## src/rtl/boot_pkg.sv

```systemverilog
// Shared types and constants for the boot loader: FSM state encoding and stream framing sizes.
package boot_pkg;

    typedef enum logic [2:0] {
        StLenLo,
        StLenHi,
        StData,
        StWriteLast,
        StDone,
        StErr
    } state_e;

    localparam int unsigned WORD_BYTES = 4;
    localparam int unsigned LEN_BYTES  = 2;

endpackage

```

## src/rtl/boot_loader_if.sv

```systemverilog
// Byte-stream valid/ready handshake feeding the boot loader.
interface boot_loader_if;

    logic       rx_valid;
    logic [7:0] rx_data;
    logic       rx_ready;

    modport master (output rx_valid, output rx_data, input rx_ready);
    modport slave  (input rx_valid, input rx_data, output rx_ready);

endinterface

```

## src/rtl/byte_packer.sv

```systemverilog
// Assembles little-endian words one byte lane at a time; complete_o strobes with the last lane.
module byte_packer
    import boot_pkg::*;
(
    input  logic                      clk_i,
    input  logic                      rst_i,
    input  logic                      clear_i,
    input  logic                      valid_i,
    input  logic [7:0]                data_i,
    output logic [WORD_BYTES*8-1:0]   word_o,
    output logic                      complete_o
);

    localparam int unsigned LaneW = $clog2(WORD_BYTES);

    logic [LaneW-1:0]        lane_q, lane_d;
    logic [WORD_BYTES*8-1:0] word_q, word_d;

    always_comb begin
        word_d = word_q;
        lane_d = lane_q;
        if (valid_i) begin
            word_d[{lane_q, 3'b000} +: 8] = data_i;
            lane_d = lane_q + LaneW'(1);
        end
    end

    // Word output includes the byte arriving this cycle so the write sees the full word.
    assign word_o     = word_d;
    assign complete_o = valid_i && (lane_q == LaneW'(WORD_BYTES - 1));

    always_ff @(posedge clk_i) begin
        if (rst_i || clear_i) begin
            lane_q <= '0;
            word_q <= '0;
        end else begin
            lane_q <= lane_d;
            word_q <= word_d;
        end
    end

endmodule

```

## src/rtl/boot_loader.sv

```systemverilog
// Streams a length-prefixed program image into instruction memory, holding the core in reset
// until the last word has been written.
module boot_loader
    import boot_pkg::*;
#(
    parameter int unsigned DEPTH_WORDS = 64,
    parameter logic [31:0] BASE_ADDR   = 32'h0
) (
    input  logic         clk,
    input  logic         rst,
    boot_loader_if.slave rx,
    input  logic         reload,
    output logic         imem_we,
    output logic [31:0]  imem_addr,
    output logic [31:0]  imem_wd,
    output logic         core_rst,
    output logic         done,
    output logic         err
);

    localparam int unsigned IdxW = $clog2(DEPTH_WORDS + 1);
    localparam int unsigned LenW = LEN_BYTES * 8;

    state_e          state_q, state_d;
    logic [LenW-1:0] len_q, len_d;
    logic [IdxW-1:0] idx_q, idx_d;
    logic            imem_we_q, imem_we_d;
    logic [31:0]     imem_addr_q, imem_addr_d;
    logic [31:0]     imem_wd_q, imem_wd_d;
    logic            core_rst_q, core_rst_d;
    logic            done_q, done_d;
    logic            err_q, err_d;

    logic            accept;
    logic            restart;
    logic            pack_valid;
    logic            word_complete;
    logic [31:0]     word;
    logic [LenW-1:0] len_full;

    assign rx.rx_ready = !rst && (state_q inside {StLenLo, StLenHi, StData});
    assign accept      = rx.rx_valid && rx.rx_ready;
    assign restart     = reload && (state_q inside {StDone, StErr});
    assign pack_valid  = accept && (state_q == StData);
    assign len_full    = {rx.rx_data, len_q[7:0]};

    byte_packer u_packer (
        .clk_i      (clk),
        .rst_i      (rst),
        .clear_i    (restart),
        .valid_i    (pack_valid),
        .data_i     (rx.rx_data),
        .word_o     (word),
        .complete_o (word_complete)
    );

    always_comb begin
        state_d     = state_q;
        len_d       = len_q;
        idx_d       = idx_q;
        imem_we_d   = 1'b0;
        imem_addr_d = imem_addr_q;
        imem_wd_d   = imem_wd_q;
        unique case (state_q)
            StLenLo: begin
                if (accept) begin
                    len_d[7:0] = rx.rx_data;
                    state_d    = StLenHi;
                end
            end
            StLenHi: begin
                if (accept) begin
                    len_d = len_full;
                    if (len_full == '0) begin
                        state_d = StDone;
                    end else if (32'(len_full) > DEPTH_WORDS) begin
                        state_d = StErr;
                    end else begin
                        state_d = StData;
                    end
                end
            end
            StData: begin
                if (word_complete) begin
                    imem_wd_d   = word;
                    imem_we_d   = 1'b1;
                    imem_addr_d = BASE_ADDR + (32'(idx_q) << 2);
                    // idx stops at N-1 so it never overruns the declared image length.
                    if (LenW'(idx_q) == len_q - LenW'(1)) begin
                        state_d = StWriteLast;
                    end else begin
                        idx_d = idx_q + IdxW'(1);
                    end
                end
            end
            StWriteLast: state_d = StDone;
            StDone, StErr: begin
                if (reload) begin
                    state_d     = StLenLo;
                    idx_d       = '0;
                    imem_addr_d = BASE_ADDR;
                end
            end
            default: state_d = StLenLo;
        endcase
        // Status rises one cycle into DONE/ERR and drops on the same edge that leaves it.
        done_d     = (state_q == StDone) && (state_d == StDone);
        err_d      = (state_q == StErr) && (state_d == StErr);
        core_rst_d = !done_d;
    end

    always_ff @(posedge clk) begin
        if (rst) begin
            state_q     <= StLenLo;
            len_q       <= '0;
            idx_q       <= '0;
            imem_we_q   <= 1'b0;
            imem_addr_q <= BASE_ADDR;
            imem_wd_q   <= '0;
            core_rst_q  <= 1'b1;
            done_q      <= 1'b0;
            err_q       <= 1'b0;
        end else begin
            state_q     <= state_d;
            len_q       <= len_d;
            idx_q       <= idx_d;
            imem_we_q   <= imem_we_d;
            imem_addr_q <= imem_addr_d;
            imem_wd_q   <= imem_wd_d;
            core_rst_q  <= core_rst_d;
            done_q      <= done_d;
            err_q       <= err_d;
        end
    end

    assign imem_we   = imem_we_q;
    assign imem_addr = imem_addr_q;
    assign imem_wd   = imem_wd_q;
    assign core_rst  = core_rst_q;
    assign done      = done_q;
    assign err       = err_q;

endmodule

```

## src/flat_wrapper.sv

```systemverilog
// flat-port wrapper written by rule: the top's interface ports become plain ports
module boot_loader_flat import boot_pkg::*;
#(
    parameter int unsigned DEPTH_WORDS = 64,
    parameter logic [31:0] BASE_ADDR   = 32'h0
)
  (clk, rst, reload, imem_we, imem_addr, imem_wd, core_rst, done, err, rx_rx_valid, rx_rx_data, rx_rx_ready);
  boot_loader_if rx_i ();
  input  logic clk;
  input  logic rst;
  input  logic reload;
  output logic imem_we;
  output logic [31:0] imem_addr;
  output logic [31:0] imem_wd;
  output logic core_rst;
  output logic done;
  output logic err;
  input wire logic [$bits(rx_i.rx_valid)-1:0] rx_rx_valid;
  input wire logic [$bits(rx_i.rx_data)-1:0] rx_rx_data;
  output wire logic [$bits(rx_i.rx_ready)-1:0] rx_rx_ready;
  assign rx_i.rx_valid = rx_rx_valid;
  assign rx_i.rx_data = rx_rx_data;
  assign rx_rx_ready = rx_i.rx_ready;
  boot_loader #(.DEPTH_WORDS(DEPTH_WORDS), .BASE_ADDR(BASE_ADDR)) u_core (.clk(clk), .rst(rst), .rx(rx_i), .reload(reload), .imem_we(imem_we), .imem_addr(imem_addr), .imem_wd(imem_wd), .core_rst(core_rst), .done(done), .err(err));
endmodule
```

## config.mk

```make
export PLATFORM = ihp-sg13g2
export DESIGN_NAME = boot_loader_flat
export DESIGN_NICKNAME = d
export VERILOG_FILES = /design/src/rtl/boot_pkg.sv /design/src/rtl/boot_loader_if.sv /design/src/rtl/byte_packer.sv /design/src/rtl/boot_loader.sv /design/src/flat_wrapper.sv
export SDC_FILE = /design/constraint.sdc
export NUM_CORES = 1
export LEC_CHECK = 0
export BUFFER_PORTS_ARGS = -buffer_cell sg13g2_buf_4
export CORE_MARGIN = 24
export CORE_UTILIZATION = 43
export CTS_CLUSTER_SIZE = 4
export DETAILED_ROUTE_END_ITERATION = 8
export GPL_ROUTABILITY_DRIVEN = 0
export HOLD_SLACK_MARGIN = 0.12
export PLACE_DENSITY = 0.74
export SLEW_MARGIN = 20
export SYNTH_ARGS = -nofsm -noshare
export SYNTH_HDL_FRONTEND = slang
export SYNTH_HIERARCHICAL = 1
export SYNTH_SLANG_ARGS = --single-unit
```

## constraint.sdc

```tcl
create_clock -name clk -period 4.64 [get_ports clk]
set_clock_uncertainty 0.1 [all_clocks]
set_input_delay 0.232 -clock clk [delete_from_list [all_inputs] [get_ports clk]]
set_output_delay 0.232 -clock clk [all_outputs]
set_load 0.005 [all_outputs]
```

==> reports/qor.csv, run 1 <==
metric,value,unit
status,"finished, violations left",
violations,max-fanout violations,
layout.cells.most_common,nand2_1,
synthCells,549,
ys_seq_elements,103,
grt_pass1_vias,4279,
chipWidth,195,um
grt_overflow,0,
synthDistinctLibCells,37,
via_per_inst,5.48,
final_cell_mix,"nand2_1, dfrbpq_1, tiehi",
antenna_cells,0,
fmax,473,MHz
fp.dieH,195,um
hold_path.class,in -> reg,
r2r_setup_slack,2.52,ns
required,4.70,ns
drt_iter0_drc,214,
worstMarginPinSlew,0.489,ns
finalSetupTns,0,ns
rows,38,
switching_share,15.3,%
post-dp-hpwl,14.0,mm
grt_pass1_wl,29.0,mm
seq_power_share,58.5,%
grt_max_degree,17,
drt.antenna.violating_nets,0,
wl_per_cell,24.5,um
antenna_found_initial,0,
max_slew_margin,80.5,%
switching_power,317,uW
start_util,44.1,%
tap_cells,0,
drive_gt1_share,11.6,%
setup_viol,0,
path_clk_slew,0.03,ns
num-nets-final,752,
fin_ws,2.52,ns
finalHoldViolCount,0,
postRouteWirelength,18.3,mm
slowest_stage,dfrbpq_1,
max_stage_delay,0.26,ns
path_common_cell,buf_1,
areaGrowthSynthToFinish,27.0,%
cts_root_buf,buf_8,
p_total,2070,uW
slew_viol_final,0,
insertion_delay,0.30,ns
rsz0062_at_grt,false,
combinationalPowerShare,3.5,%
die_area,37900,sq um
cts_sinks,103,
drc,0,
syn_avg_cell_area,16.9,sq um
ir_drop,0.00337,V
cts_tree,done,
crit_chain,"nor2b_1, nor2b_2, and3_1, nand3_1, inv_1, and2_1, buf_1, buf_1, buf_1, nand2_1, a21oi_1",
crit_family,simple AND/OR/NAND/NOR gates,
power_frac_clock,38.0,%
startpoint_type,flip-flop,
p_per_area,176,nW/um^2
cts_resized,0,
vias,4090,
portBuffers,55,
yosys_warnings,5,
post-route-period-util,45.6,%
drv_fanout,1,
cp_max_fo,8,
dpl.cell_count,712,
numCtsBuffers,17,
ys_seq_area_share,54.5,%
p_int,1750,uW
crit_type,reg -> reg,
crit_buf_inv,4,
clockBufferDepth,2,
grt_usage,6.59,%
place_ws,2.56,ns
drv_cap,0,
fin_hold_ws,0.168,ns
worst_setup_path_end_kind,flip-flop,
fin_crit,2.12,ns
fin_cells,747,
p_leak,0.650,uW
synth.cell_area,9260,sq um
htreeDepth,4,
core,21000,sq um
ios,81,
critical_path_arrival,2.18,ns
first_pass_iters,4,
Yosys cell counts, drive strengths merged:
master | number | area (sq um)
nand2 | 124 | 904
dfrbpq | 103 | 5050
a21oi | 61 | 553
buf | 52 | 403
and2 | 48 | 435
mux2 | 40 | 737
nand3 | 16 | 145
nor2 | 15 | 116
inv | 14 | 81.6
o21ai | 13 | 118
nor3 | 11 | 114
nor4 | 7 | 76.2
a22oi | 6 | 65.1
nor2b | 6 | 61.7
or4 | 5 | 72.6
xor2 | 5 | 72.6
nand2b | 4 | 36.3
and3 | 3 | 38.1
xnor2 | 3 | 43.5
a21o | 2 | 25.4
nand3b | 2 | 25.4
nand4 | 2 | 21.8
tiehi | 2 | 14.5
a221oi | 1 | 14.5
and4 | 1 | 14.5
or2 | 1 | 9.07
or3 | 1 | 12.7
tielo | 1 | 7.26
layer usage:
metal | track usage (%) | routed length (um)
Metal2 | 17.1 | 10300
Metal3 | 9.99 | 7540
Metal4 | 0.0344 | 508
Metal5 | 0 | 0
sequential cells by signal, summed over array words and instances, names as in the netlist:
signal / flops
u_core/state_q: 3
u_core/imem_addr: 7
u_core/imem_wd: 32
u_core/idx_q: 7
u_core/core_rst: 1
u_core/err: 1
u_core/done: 1
u_core/u_packer/word_q: 32
u_core/u_packer/lane_q: 2
u_core/len_q: 16
u_core/imem_we: 1
through the flow:
step | instance area, sq um | utilization [%]
final | 11800 | 56.0
after global placement | 10800 | 51.5
after floorplan | 10200 | -
after CTS | 11800 | 56.0
after global routing | 11800 | 56.0
after detailed placement | 10800 | 51.5
worst min-delay path, stage by stage:
cell and delay [ns]:
buf_4 0.07, nand3_1 0.04, o21ai_1 0.06, a21oi_1 0.09
kinds of logic (layout without fill, tap and decap cells):
kind of cell,count (synthesis),after routing,share of synthesized area (%)
simple gates,246,246,22.5
other cells,3,128,0.235
mux,40,40,7.95
compound gates,83,83,8.38
buf+inv,66,139,5.23
xor+xnor,8,8,1.25
flops,103,103,54.5
worst paths after layout:
check / from / endpoint / depth (start not counted)
worst max-delay path: u_core/state_q[1]$_SDFF_PP0_ / u_core/imem_wd[10]$_SDFFE_PP0P_ / 11
worst min-delay path: rx_rx_valid / u_core/state_q[0]$_SDFF_PP0_ / 4
worst max register to register: u_core/state_q[1]$_SDFF_PP0_ / u_core/imem_wd[10]$_SDFFE_PP0P_ / 11
worst min register to register: u_core/len_q[10]$_SDFFE_PP0P_ / u_core/len_q[10]$_SDFFE_PP0P_ / 2
cell type report:
| type | count | area [sq um] |
|---|---|---|
| fillers | 1124 | 9260 |
| flip-flops and latches | 103 | 5050 |
| multi-input cells | 377 | 3710 |
| repair buffers | 99 | 1200 |
| tie cells | 128 | 929 |
| clock buffers | 17 | 749 |
| inverters | 14 | 81.6 |
| clock inverters | 9 | 49.0 |
power by group through the flow:
stage	logic [uW]	registers, uW	clock network [uW]
6_report	72.4	1210	786
5_1_grt	82.7	1210	835
4_1_cts	70.0	1210	801
3_5_place_dp	64.7	1220	0
3_3_place_gp	63.5	1220	0
2_1_floorplan	45.7	1220	0
timing repair:
action,4_1_cts,5_1_grt
setup buffers,0,0
endpoints found under the hold margin,17,0
hold buffers,9,0
(Power assumes the default switching activity.)
==> run 2, diff against run 1 <==
--- a/config.mk
+++ b/config.mk
@@ -12,7 +12,7 @@
 export DETAILED_ROUTE_END_ITERATION = 8
 export GPL_ROUTABILITY_DRIVEN = 0
 export HOLD_SLACK_MARGIN = 0.12
-export PLACE_DENSITY = 0.74
+export PLACE_DENSITY = 0.77
 export SLEW_MARGIN = 20
 export SYNTH_ARGS = -nofsm -noshare
 export SYNTH_HDL_FRONTEND = slang
==> constraint.sdc (replaced) <==
create_clock -name clk -period 1.75 [get_ports clk]
set_clock_uncertainty 0.1 [all_clocks]
set_input_delay 0.0875 -clock clk [delete_from_list [all_inputs] [get_ports clk]]
set_output_delay 0.0875 -clock clk [all_outputs]
set_load 0.005 [all_outputs]
==> reports/qor.csv, run 2 (synthesized netlist as in run 1, its figures left out) <==
metric,value,unit,change
p_per_area,460,nW/um^2,+160%
chipWidth,195,um,unchanged
antenna_found_initial,0,,unchanged
drv_cap,0,,unchanged
utilization,56.7,%,+0.74 points
violations,max-fanout violations,,
vias,4194,,+2.5%
max_slew_margin,88.8,%,+8.3 points
reg2reg_to,u_core/imem_wd[7]$_SDFFE_PP0P_,,
drc,0,,unchanged
antenna_cells,0,,unchanged
crit_type,in -> reg,,
drt.antenna.violating_nets,0,,unchanged
insertion_delay,0.30,ns,about the same
first_pass_iters,4,,unchanged
finalSetupTns,0,ns,unchanged
cts_sinks,103,,unchanged
slowest_stage,dlygate4sd3_1,,
place_ws,0.0670,ns,-2.49 ns
tap_cells,0,,unchanged
post-dp-hpwl,14.3,mm,+2.4%
grt_pass1_wl,29.3,mm,+1.3%
postRouteWirelength,19.0,mm,+3.9%
critical_path_arrival,1.76,ns,-0.42 ns
htreeDepth,4,,unchanged
reg2reg_from,u_core/state_q[2]$_SDFF_PP0_,,
fin_ws,0.0630,ns,-2.46 ns
finalHoldViolCount,0,,unchanged
fp.dieH,195,um,unchanged
grt_overflow,0,,unchanged
ir_drop,0.0146,V,+330%
drv_fanout,1,,unchanged
ios,81,,unchanged
via_per_inst,5.51,,+0.66%
fin_crit,1.69,ns,
max_stage_delay,0.36,ns,+0.10 ns
wl_per_cell,25.0,um,+2.0%
num-nets-final,766,,+1.9%
crit_buf_inv,5,,+1
cts_tree,done,,
required,1.82,ns,-2.88 ns
portBuffers,55,,unchanged
min_from,u_core/len_q[10]$_SDFFE_PP0P_,,
cp_max_fo,6,,-2
worstMarginPinSlew,0.281,ns,-0.208 ns
start_util,44.1,%,unchanged
holdPathStages,2,,-2
grt_usage,6.72,%,+0.13 points
r2r_setup_slack,0.08,ns,-2.44 ns
whs_endpoint,u_core/len_q[10]$_SDFFE_PP0P_,,
drive_gt1_share,13.0,%,+1.4 points
fin_hold_ws,0.195,ns,+0.0273 ns
final_cell_mix,"nand2_1, dfrbpq_1, tiehi",,
grt_max_degree,17,,unchanged
areaGrowthSynthToFinish,28.7,%,
p_leak,0.641,uW,-1.5%
cts_root_buf,buf_8,,
grt_pass1_vias,4288,,+0.21%
crit_family,buffers and inverters,,
clockBufferDepth,2,,unchanged
worst_setup_path_end_kind,flip-flop,,
setup_viol,0,,unchanged
post-route-period-util,96.4,%,
nFillCells,1125,,+0.089%
rows,38,,unchanged
status,"finished, violations left",,
hold_path.class,reg -> reg,,
fmax,593,MHz,
die_area,37900,sq um,unchanged
drt_iter0_drc,219,,+2.3%
path_clk_slew,0.03,ns,about the same
core,21000,sq um,unchanged
rr_worst_depth,9,,-2
numCtsBuffers,17,,unchanged
rsz0062_at_grt,false,,
layout.cells.most_common,nand2_1,,
p_total,5480,uW,+160%
crit_chain,"dlygate4sd3_1, buf_4, nor2_1, and3_2, buf_1, inv_4, nor3_2, buf_2, mux2_1, nand2_1, a21oi_1",,
slew_viol_final,0,,unchanged
startpoint_type,input pin,,
[run 2: changes by cell type in the layout (fill, tap and decap cells not counted), sizes merged]
cell         previous run  this run
buf                   107       119
dlygate4sd3             9        11
[run 2: timing repair]
action / 4_1_cts / 5_1_grt
hold buffers: 11 / 0
setup buffers: 0 / 3
endpoints found under the setup margin: 0 / 33
endpoints found under the hold margin: 89 / 0
gates resized for setup: 0 / 3
[run 2: layout make-up]
| class | count | area (sq um) | area share [%] |
|---|---|---|---|
| Timing Repair Buffer | 113 | 1350 | 11.3 |
| Tie cell | 128 | 929 | 7.79 |
| Clock inverter | 9 | 49.0 | 0.411 |
| Multi-Input combinational cell | 377 | 3720 | 31.2 |
| Sequential cell | 103 | 5050 | 42.3 |
| Inverter | 14 | 81.6 | 0.685 |
| Clock buffer | 17 | 749 | 6.29 |
[run 2: worst min-delay path, cell delays in order, from the launching register on]
cell and delay, ns:
dfrbpq_1 0.17, nand2_1 0.03, a21oi_1 0.05
[run 2: layer usage]
layer	track usage, %	wire (um)	share of wire (%)	vias up
Metal1	-	-	-	2181
Metal2	17.9	10400	54	1853
Metal3	9.69	7680	40	158
Metal5	0	17	0.089	-
Metal4	0.218	989	5.2	2
[run 2: per-stage QoR]
step,cells,instance area [sq um]
floorplan,674,10200
detailed placement,721,10900
CTS,758,11900
global route,761,11900
global placement,721,10900
finish,761,11900
[run 2: how the worst max path moves through the flow]
| stage | from | slack (ns) | to | cells after the start |
|---|---|---|---|---|
| finish | rst | 0.06 | u_core/imem_wd[7]$_SDFFE_PP0P_ | 11 |
| global route | rst | 0.008 | u_core/imem_wd[16]$_SDFFE_PP0P_ | 12 |
| CTS | u_core/state_q[2]$_SDFF_PP0_ | 0.05 | u_core/imem_wd[8]$_SDFFE_PP0P_ | 10 |
| detailed placement | u_core/state_q[2]$_SDFF_PP0_ | 0.07 | u_core/imem_wd[8]$_SDFFE_PP0P_ | 10 |
| global placement | u_core/state_q[1]$_SDFF_PP0_ | 0.17 | u_core/imem_wd[3]$_SDFFE_PP0P_ | 11 |
| floorplan | u_core/state_q[1]$_SDFF_PP0_ | 0.03 | u_core/idx_q[2]$_SDFFE_PP0P_ | 12 |
[run 2: power breakdown]
group	switching, uW	internal [uW]
clock	687	1380
sequential	11.4	3200
combinational	131	66.5
==> run 3, diff against run 2 <==
--- a/config.mk
+++ b/config.mk
@@ -6,13 +6,15 @@
 export NUM_CORES = 1
 export LEC_CHECK = 0
 export BUFFER_PORTS_ARGS = -buffer_cell sg13g2_buf_4
+export CELL_PAD_IN_SITES_DETAIL_PLACEMENT = 2
+export CELL_PAD_IN_SITES_GLOBAL_PLACEMENT = 2
 export CORE_MARGIN = 24
-export CORE_UTILIZATION = 43
+export CORE_UTILIZATION = 34
 export CTS_CLUSTER_SIZE = 4
 export DETAILED_ROUTE_END_ITERATION = 8
 export GPL_ROUTABILITY_DRIVEN = 0
 export HOLD_SLACK_MARGIN = 0.12
-export PLACE_DENSITY = 0.77
+export PLACE_DENSITY = 0.87
 export SLEW_MARGIN = 20
 export SYNTH_ARGS = -nofsm -noshare
 export SYNTH_HDL_FRONTEND = slang
==> reports/qor.csv, run 3 (synthesized netlist as in run 1, its figures left out) <==
metric,value,unit,change
antenna_cells,0,,unchanged
cp_max_fo,8,,+2
ios,81,,unchanged
first_pass_iters,4,,unchanged
numCtsBuffers,17,,unchanged
worstMarginPinSlew,0.284,ns,+0.00273 ns
fp.dieH,213,um,+9.4%
antenna_found_initial,0,,unchanged
dpl.cell_count,721,,unchanged
postRouteWirelength,22.5,mm,+18%
drc,0,,unchanged
grt_pass1_vias,4665,,+8.8%
areaGrowthSynthToFinish,28.9,%,
core,26800,sq um,+27%
wl_metal3,8.81,mm,+15%
drt-metal2-wl,13.4,mm,+29%
max_stage_delay,0.24,ns,-0.12 ns
drt.antenna.violating_nets,0,,unchanged
num-nets-final,766,,unchanged
status,"finished, violations left",,
violations,max-fanout violations,,
final_cell_mix,"nand2_1, dfrbpq_1, tiehi",,
fin_ws,0.133,ns,+0.0705 ns
slowest_stage,and3_2,,
grt_pass1_wl,34.7,mm,+18%
crit_chain,"nor2_1, and3_2, inv_4, nor3_2, buf_4, mux2_1, nand2_1, a21oi_1",,
grt_overflow,0,,unchanged
start_util,34.6,%,-9.4 points
finalSetupTns,0,ns,unchanged
drt_iter0_drc,274,,+25%
finalHoldViolCount,0,,unchanged
drv_fanout,1,,unchanged
chipWidth,213,um,+9.4%
required,1.83,ns,about the same
drv_cap,0,,unchanged
layout.cells.most_common,nand2_1,,
fin_crit,1.62,ns,-0.0705 ns
setup_viol,0,,unchanged
die_area,45400,sq um,+20%
worst_setup_path_end_kind,flip-flop,,
crit_type,reg -> reg,,
placed_area,10900,sq um,about the same
design_area,11900,sq um,+0.18%
rows,43,,+13%
cts_root_buf,buf_8,,
tap_cells,0,,unchanged
dr_wl_metal4,342,um,-65%
startpoint_type,flip-flop,,
portBuffers,55,,unchanged
critical_path_arrival,1.69,ns,-0.07 ns
wl_per_cell,29.6,um,+18%
post-dp-hpwl,17.1,mm,+20%
place_ws,-0.0322,ns,-0.0992 ns
fmax,619,MHz,+4.4%
p_per_area,463,nW/um^2,+0.66%
vias,4218,,+0.57%
p_leak,0.977,uW,+52%
slew_viol_final,0,,unchanged
grt_max_degree,17,,unchanged
cts_tree,done,,
rr_worst_depth,8,,-1
grt_usage,6.80,%,+0.073 points
path_clk_slew,0.03,ns,about the same
insertion_delay,0.30,ns,about the same
fin_cells,761,,unchanged
clockBufferDepth,2,,unchanged
hold_path.class,reg -> reg,,
htreeDepth,4,,unchanged
drive_gt1_share,13.4,%,+0.39 points
holdPathStages,2,,unchanged
post-route-period-util,92.4,%,-4.0 points
max_slew_margin,88.7,%,-0.11 points
via_per_inst,5.54,,+0.57%
ir_drop,0.00523,V,-64%
cts_sinks,103,,unchanged
## run 3: what timing repair did
action / in CTS / in global routing
setup buffers: 0 / 3
pin swaps: 0 / 3
endpoints found under the setup margin: 23 / 44
resized for setup: 1 / 12
endpoints found under the hold margin: 87 / 0
hold buffers: 11 / 0
## run 3: layer usage
metal | GRT usage (%) | vias to the layer above | part of all wire, %
Metal5 | 0 | - | 0
Metal1 | - | 2189 | -
Metal3 | 9.62 | 59 | 39
Metal4 | 0.0583 | 0 | 1.5
Metal2 | 18.5 | 1970 | 59
## run 3: area by class of cell
| class | instances | area [sq um] |
|---|---|---|
| clock buffers | 17 | 749 |
| tie cells | 128 | 929 |
| clock inverters | 9 | 49.0 |
| multi-input cells | 377 | 3720 |
| flip-flops and latches | 103 | 5050 |
| inverters | 14 | 81.6 |
| repair buffers | 113 | 1360 |
| fillers | 1734 | 14800 |
## run 3: stage by stage
step	total power, uW	util, %	hold slack [ns]
floorplan	3360	-	0.0933
global placement	3420	40.8	0.188
detailed placement	3430	40.8	0.192
CTS	5550	44.4	0.210
global route	5680	44.6	0.217
finish	5530	44.6	0.204
## run 3: final timing paths
kind | to | slack (ns) | startpoint
hold reg to reg | u_core/imem_wd[19]$_SDFFE_PP0P_ | 0.20 | u_core/imem_wd[19]$_SDFFE_PP0P_
setup / recovery | u_core/imem_wd[2]$_SDFFE_PP0P_ | 0.13 | u_core/state_q[2]$_SDFF_PP0_
hold / removal | u_core/imem_wd[19]$_SDFFE_PP0P_ | 0.20 | u_core/imem_wd[19]$_SDFFE_PP0P_
setup reg to reg | u_core/imem_wd[2]$_SDFFE_PP0P_ | 0.13 | u_core/state_q[2]$_SDFF_PP0_
## run 3: worst max-delay path, delay by kind of cell (launching register included)
| kind | cells | cell delay [ns] |
|---|---|---|
| multiplexers | 1 | 0.18 |
| AO/OA/AOI/OAI | 1 | 0.07 |
| buffers and inverters | 2 | 0.26 |
| flip-flops | 1 | 0.22 |
| AND/OR/NAND/NOR | 4 | 0.67 |
## run 3: power by group
group | switching [uW] | internal, uW | total (uW)
Clock | 722 | 1390 | 2110
Combinational | 141 | 66.7 | 208
Sequential | 11.3 | 3200 | 3210
Total | 875 | 4650 | 5530
